--- config.mk ---
export PLATFORM = asap7
export DESIGN_NAME = vga_text_scanner
export DESIGN_NICKNAME = d
export VERILOG_FILES = /design/src/rtl/vga_text_scanner.sv
export SDC_FILE = /design/constraint.sdc
export NUM_CORES = 1
export LEC_CHECK = 0
export BUFFER_PORTS_ARGS = -buffer_cell BUFx2_ASAP7_75t_R
export CORE_ASPECT_RATIO = 0.7
export CORE_MARGIN = 1.5
export CORE_UTILIZATION = 58
export CORNER = BC
export CTS_CLUSTER_SIZE = 14
export DETAILED_ROUTE_END_ITERATION = 7
export PLACE_DENSITY = 0.82
export SYNTH_ARGS = -nofsm -noshare
export SYNTH_HDL_FRONTEND = slang
export SYNTH_SLANG_ARGS = --single-unit
--- constraint.sdc ---
# times in ps, capacitances in fF
create_clock -name clk -period 315 [get_ports clk]
set_input_delay 31.5 -clock clk [delete_from_list [all_inputs] [get_ports clk]]
set_output_delay 31.5 -clock clk [all_outputs]
set_load 2 [all_outputs]
--- src/rtl/vga_text_scanner.sv ---
// vga_text_scanner: 640x480@60 VGA timing and 80x30 text-cell scan with a 3-stage pixel pipeline
module vga_text_scanner (
   input  logic        clk,
   input  logic        reset,
   output logic [11:0] VgaAddress,
   input  logic [7:0]  CharIn,
   input  logic [7:0]  ColorIn,
   output logic [11:0] FontAddr,
   input  logic [7:0]  FontRow,
   output logic        Hsync,
   output logic        Vsync,
   output logic [3:0]  VgaR,
   output logic [3:0]  VgaG,
   output logic [3:0]  VgaB,
   output logic        FrameStart
);
   localparam logic [1:0] DIV_MAX = 2'd3;
   localparam logic [9:0] H_VIS = 10'd640, H_SS = 10'd656, H_SE = 10'd752, H_MAX = 10'd799;
   localparam logic [9:0] V_VIS = 10'd480, V_SS = 10'd490, V_SE = 10'd492, V_MAX = 10'd524;
   logic [1:0] div;
   logic [9:0] h_cnt, v_cnt;
   logic       ptick, h_end, v_end, vis, hs0, vs0;
   logic [4:0] row;
   logic [7:0] char1, col1, col2, font2;
   logic [3:0] gl1;
   logic [2:0] bx1, bx2;
   logic       vis1, vis2, hs1, hs2, vs1, vs2, on;
   // hs*/vs* carry the sync pulse active-high so every pipeline register resets to 0
   always_comb begin
      ptick = div == DIV_MAX;
      h_end = h_cnt == H_MAX;
      v_end = v_cnt == V_MAX;
      vis   = (h_cnt < H_VIS) && (v_cnt < V_VIS);
      hs0   = (h_cnt >= H_SS) && (h_cnt < H_SE);
      vs0   = (v_cnt >= V_SS) && (v_cnt < V_SE);
      row   = v_cnt[8:4];
      VgaAddress = vis ? {1'b0, row, 6'b0} + {3'b0, row, 4'b0} + {5'b0, h_cnt[9:3]} : 12'd0;
      FontAddr   = {char1, gl1};
      on         = vis2 & font2[3'd7 - bx2];
   end
   always_ff @(posedge clk or negedge reset) begin
      if (!reset) begin
         div        <= 2'd0;
         h_cnt      <= 10'd0;
         v_cnt      <= 10'd0;
         FrameStart <= 1'b0;
      end else begin
         div        <= ptick ? 2'd0 : div + 2'd1;
         FrameStart <= ptick && h_end && v_end;
         if (ptick) begin
            h_cnt <= h_end ? 10'd0 : h_cnt + 10'd1;
            if (h_end) v_cnt <= v_end ? 10'd0 : v_cnt + 10'd1;
         end
      end
   end
   always_ff @(posedge clk or negedge reset) begin
      if (!reset) begin
         char1 <= 8'd0;
         col1  <= 8'd0;
         gl1   <= 4'd0;
         bx1   <= 3'd0;
         vis1  <= 1'b0;
         hs1   <= 1'b0;
         vs1   <= 1'b0;
         font2 <= 8'd0;
         col2  <= 8'd0;
         bx2   <= 3'd0;
         vis2  <= 1'b0;
         hs2   <= 1'b0;
         vs2   <= 1'b0;
         VgaR  <= 4'd0;
         VgaG  <= 4'd0;
         VgaB  <= 4'd0;
         Hsync <= 1'b1;
         Vsync <= 1'b1;
      end else if (ptick) begin
         char1 <= CharIn;
         col1  <= ColorIn;
         gl1   <= v_cnt[3:0];
         bx1   <= h_cnt[2:0];
         vis1  <= vis;
         hs1   <= hs0;
         vs1   <= vs0;
         font2 <= FontRow;
         col2  <= col1;
         bx2   <= bx1;
         vis2  <= vis1;
         hs2   <= hs1;
         vs2   <= vs1;
         VgaR  <= on ? {col2[7:5], col2[7]} : 4'd0;
         VgaG  <= on ? {col2[4:2], col2[4]} : 4'd0;
         VgaB  <= on ? {col2[1:0], col2[1:0]} : 4'd0;
         Hsync <= !hs2;
         Vsync <= !vs2;
      end
   end
endmodule
Word-level counts from Yosys, hierarchy flattened:

Cells that the tools add are included.

* $lt $le $gt $ge: 7
* shift operators: 0
* multipliers: 0
* mux-type cells: 9
* add/sub/neg operators: 6
* bitwise operators: 1
* reduce and logical (&&, ||, !) cells: 8
* eq/ne operators: 3
* div/mod/pow operators: 0

Operators with widths (number)
* 10-bit by 1-bit adder with 10-bit output (second input constant): 2
* 10-bit == test (second input constant): 2
* 10-bit < comparator (second input constant): 2
* 10-bit by 9-bit < comparator with 1-bit output (second input constant): 2
* 10-bit 2-to-1 mux: 2
* 11-bit by 9-bit adder with 12-bit output: 1
* 12-bit by 7-bit adder with 12-bit output: 1
* 12-bit 2-to-1 mux: 1
* 4-bit 2-to-1 mux: 3
* 10-bit >= comparator (second input constant): 1
* 10-bit by 9-bit >= comparator with 1-bit output (second input constant): 1
* 1-bit logical AND: 5
* 3-bit by 4-bit < comparator with 1-bit output (second input constant): 1
* 1-bit binary-select mux with 3-bit select: 1
* 3-bit subtractor (first input constant): 1
* 2-bit by 1-bit adder with 2-bit output (second input constant): 1
* 2-bit == test (second input constant): 1
* 1-bit logical NOT: 2
* 2-bit 2-to-1 mux: 1
* 2-bit AND reduction: 1
* 1-bit bitwise AND: 1
* 1-bit 2-to-1 mux: 1

* logic and storage cells: 56
* latch bits: 0
* memories kept: 0
* ROM bits: 0
* bits in registers: 85
* memory bits (writable): 0

Depth between registers and ports, before layout:

* depth in word-level cells: 5
* depth in mapped cells: 8
* depth with buffers taken out: 7

Worst setup path before layout:

No wires, ideal clock.

* path kind: register to output
* start point: register v_cnt[4]
* end point: output VgaAddress[9]
* cell stages (with the launch flop): 7
* path buffers: 0
* path slack: 9.0 ps
* arrival: 274.5 ps
* data required time: 283.5 ps
* path through: DFFASRHQNx1 -> FAx1 -> FAx1 -> MAJx2 -> OR2x2 -> OA211x2 -> AO21x1

* cells in the longest elaborated chain, start to end: 3
* elaborated cells between the ends (all ways): 5
* classes of those cells: 2 x add/sub; 1 x order compare; 1 x mux; 1 x reduce/logical

RTL lines
* from (decl): RTL line 21 `logic [9:0] h_cnt, v_cnt;`
* from (signal assigned): RTL line 52 `if (h_end) v_cnt <= v_end ? 10'd0 : v_cnt + 10'd1;`
* 11-bit by 9-bit adder with 12-bit output / 10-bit by 9-bit < comparator with 1-bit output (equally long branches): RTL line 37, 33
* 12-bit by 7-bit adder with 12-bit output / 1-bit logical AND (equally long branches): RTL line 37, 33
* 12-bit 2-to-1 mux *: RTL line 37 `VgaAddress = vis ? {1'b0, row, 6'b0} + {3'b0, row, 4'b0} + {5'b0, h_cnt[9:3]} : 12'd0;`
* to (decl): RTL line 5 `output logic [11:0] VgaAddress,`

Mark *: on every way between the ends. The rest lies on a longest branch, timed or not.

Final worst setup path:

* start point: register h_cnt[9]
* end point: output VgaAddress[8]

* cells in the longest elaborated chain, start to end: 3
* elaborated cells between the ends (all ways): 4
* classes of those cells: 1 x add/sub; 1 x order compare; 1 x mux; 1 x reduce/logical

RTL lines
* from (decl): RTL line 21
* from (signal assigned): RTL line 51 `h_cnt <= h_end ? 10'd0 : h_cnt + 10'd1;`
* 10-bit < comparator: RTL line 33 `vis = (h_cnt < H_VIS) && (v_cnt < V_VIS);`
* 1-bit logical AND: RTL line 33
* 12-bit 2-to-1 mux *: RTL line 37

Marks and branches as above.

==> flow_summary.toml <==
[finish]
final_nets = 585
syn2layout_area_growth_pct = 20.6
antenna_cells = 0
drive_gt1_share_pct = 36.8
fin_util_pct = 71.7

[power_and_ir_drop]
combPwrFrac_pct = 9.0
seqPwrFrac_pct = 48.8
internal_power_uw = 420
power.density_mw_per_mm2 = 7950
power_uw = 582
total_leakage_power_uw = 0.0377
max-vdd-ir-drop_mv = 3.41
p_sw_uw = 162
swShare_pct = 27.8
pwr-share-clk_pct = 42.2

[route]
wire_per_inst_um = 1.76
first_iter_violations = 105
wl_m3_um = 497
wl_m4_um = 156
routed_wl_mm = 1.10
post-route-drc-count = 0
dr.pass1.iters = 4
via_per_inst = 6.56
ant_nets = 0
wl_m2_um = 406
vias = 4081

[global_route]
grt_util_all_layers_pct = 7.82
grt_max_degree = 46
grt_pass1_vias = 3835
grt_overflow = 0
grt_pass1_wl_mm = 1.81

[clocking]
clk_latency_ps = 47
path_clk_slew_ps = 17
cts_sinks = 81
cts_buffer_depth = 2
cts_tree = "done"
cts-root-buf = "BUFx4"
h-tree-depth = 3
cts_buffers = 9

[timing]
setup_violations = 1
fin_skew_ps = 2.73
fmax_mhz = 3170
slew_viol_final = 0
timing.final.crit_share_pct = 100
tightestPinTransition_ps = 158
rsz0062_at_grt = "true"
setup_slack_ps = -0.206
hold_viol = 0
period_minus_slack_ps = 315
slew_headroom_pct = 50.7

[worst_setup_path]
max_stage_delay_ps = 52
critical_path_buf_inv_count = 3
critical_path.top_delay_family = "compound AO/OA/AOI/OAI gates"
cp.required_ps = 284
crit_slowest_cell = "DFFASRHQNx1"
regToRegSetupSlack_ps = 48
worstSetupPathDepth = 9
reg2reg_to = "v_cnt[8]$_DFFE_PN0P_"
critPathKind = "reg -> out"
path_max_fanout = 3
startpoint = "h_cnt[9]$_DFFE_PN0P_"
r2r_cells = 5
cp_cell_sequence = "FAx1 -> BUFx3 -> BUFx6f -> OA21x2 -> AO22x1 -> AO221x2 -> XNOR2x2 -> AND2x2 -> BUFx2"
crit_path_end = "VgaAddress[8]"
start_kind = "flop"
arrival_ps = 284
r2r_start = "div[1]$_DFF_PN0_"
end_kind = "output port"

[job]
maxCapViolCount = 0

[die]
core_area_um2 = 102
start_util_pct = 59.4
die_x_um = 15.2
die-height_um = 11.6
io_pins = 65
die-area_um2 = 176
row_count = 31

[synthesis]
yosys-top-cells-area = "DFFASRHQNx1 51%, AND2x2 6.3%, AO21x1 4.5%, NOR2x1 3.7%, BUFx2 3.4%"
syn_area_um2 = 60.7
async_flop_share_pct = 100
syn_inst = 399
synth_seq_area_share_pct = 50.6
synth_seq_cells = 81
synth_area_per_cell_um2 = 0.152
synthFlopType = "DFFASRHQNx1"
synth.distinct_cells = 33
synth_top_area_share_pct = 50.6
yosysWarnings = 1
yosys.area.top_type = "DFFASRHQNx1"

[run_status]
status = "finished with violations"
violations = "negative setup slack"

[placement]
gp_congestion = 0.538
hpwl_um = 815
port_buffers = 64

[min_path]
hold_path.class = "in -> async"
layout by cell type (no fill, tap or decap), types with 9 or more instances in the layout:
cell         Yosys  layout
OAI22x1          9       9
NAND2x1         16      16
XOR2x2          11      11
TIEHIx1          1      81
INVx1           44      44
OA21x2          16      16
AND2x2          44      44
OR3x1           11      11
AO21x1          31      31
AOI21x1         15      15
BUFx4            0       9
BUFx2           28      73
BUFx3            0      18
NOR2x1          26      24
DFFASRHQNx1     81      81
XNOR2x2         11      11
Yosys cell counts, types with 3 or more instances:
library cell and number:
AND2x2 44, AND3x1 8, AND4x1 3, AO21x1 31, AOI21x1 15, BUFx2 28, DFFASRHQNx1 81, INVx1 44
NAND2x1 16, NOR2x1 26, OA211x2 5, OA21x2 16, OAI21x1 8, OAI22x1 9, OR2x2 4, OR3x1 11
OR4x1 5, OR5x1 7, XNOR2x2 11, XOR2x2 11
what timing repair did:
item,in CTS,in global routing
pin swaps,2,0
endpoints found under the hold margin,12,0
setup buffers,7,0
endpoints found under the setup margin,6,4
hold buffers,12,0
resized for setup,1,6
area by class of cell:
type                    count  area (µm²)
flip-flops and latches     81        30.7
fillers                   513        28.9
multi-input cells         245        26.1
repair buffers             95        7.48
tie cells                  81        3.54
inverters                  44        1.92
well taps                  62        1.81
clock buffers              12        1.50
clock inverters             2       0.146
cells by family after synthesis:
family / synth area share, %
AO/OA/AOI/OAI: 16.4
AND/OR/NAND/NOR: 19.5
buffers and inverters: 6.53
other: 0.0720
adder cells (fa/ha/maj): 0.889
flip-flops: 50.6
XOR/XNOR: 6.10
worst reg2reg max path, stage by stage (launching register included):
cell	delay, ps
DFFASRHQNx1	63
OR5x1	50
OR3x2	37
OR5x1	47
OR4x1	32
XOR2x2	25
registers in the layout, summed over array words and instances, names as in the netlist, 2 cells and up:
signal / cells
VgaB: 2
VgaG: 3
VgaR: 3
bx1: 3
bx2: 3
char1: 8
col1: 8
col2: 8
div: 2
font2: 8
gl1: 4
h_cnt: 10
v_cnt: 10
power groups by stage:
stage	Combinational, µW	Sequential (µW)	Clock, µW
6_report	52.1	284	246
5_1_grt	55.8	285	259
4_1_cts	52.0	284	248
3_5_place_dp	48.6	292	0
3_3_place_gp	48.1	291	0
2_1_floorplan	27.5	291	0
metal layers:
layer  track usage [%]  part of all wire, %
M3                14.2                   45
M5                2.35                  3.3
M7                   0                    0
M2                18.4                   37
M4                3.78                   14
M6                   0                    0
stage by stage:
| stage | hold WS [ps] | area (µm²) | setup TNS, ps | setup WS, ps | cells |
|---|---|---|---|---|---|
| finish | 5.79 | 73.2 | -0.206 | -0.206 | 622 |
| global route | 4.77 | 73.2 | -18.1 | -6.31 | 622 |
| CTS | 5.98 | 73.1 | 0 | 0.860 | 622 |
| detailed placement | 38.2 | 69.9 | 0 | 2.27 | 589 |
| global placement | 37.6 | 69.9 | 0 | 11.6 | 589 |
| floorplan | 5.71 | 64.2 | 0 | 9.02 | 479 |
how the worst min path moves through the flow:
stage	from	end	slack (ps)	cells past startpoint
finish	reset	VgaB[2]$_DFFE_PN0P_	6	1
global route	CharIn[0]	char1[0]$_DFFE_PN0P_	5	3
CTS	CharIn[0]	char1[0]$_DFFE_PN0P_	6	3
detailed placement	vs1$_DFFE_PN0P_	vs1$_DFFE_PN0P_	38	1
global placement	vs1$_DFFE_PN0P_	vs1$_DFFE_PN0P_	38	1
floorplan	reset	Hsync$_DFFE_PN1P_	6	0
(Power assumes the default switching activity.)
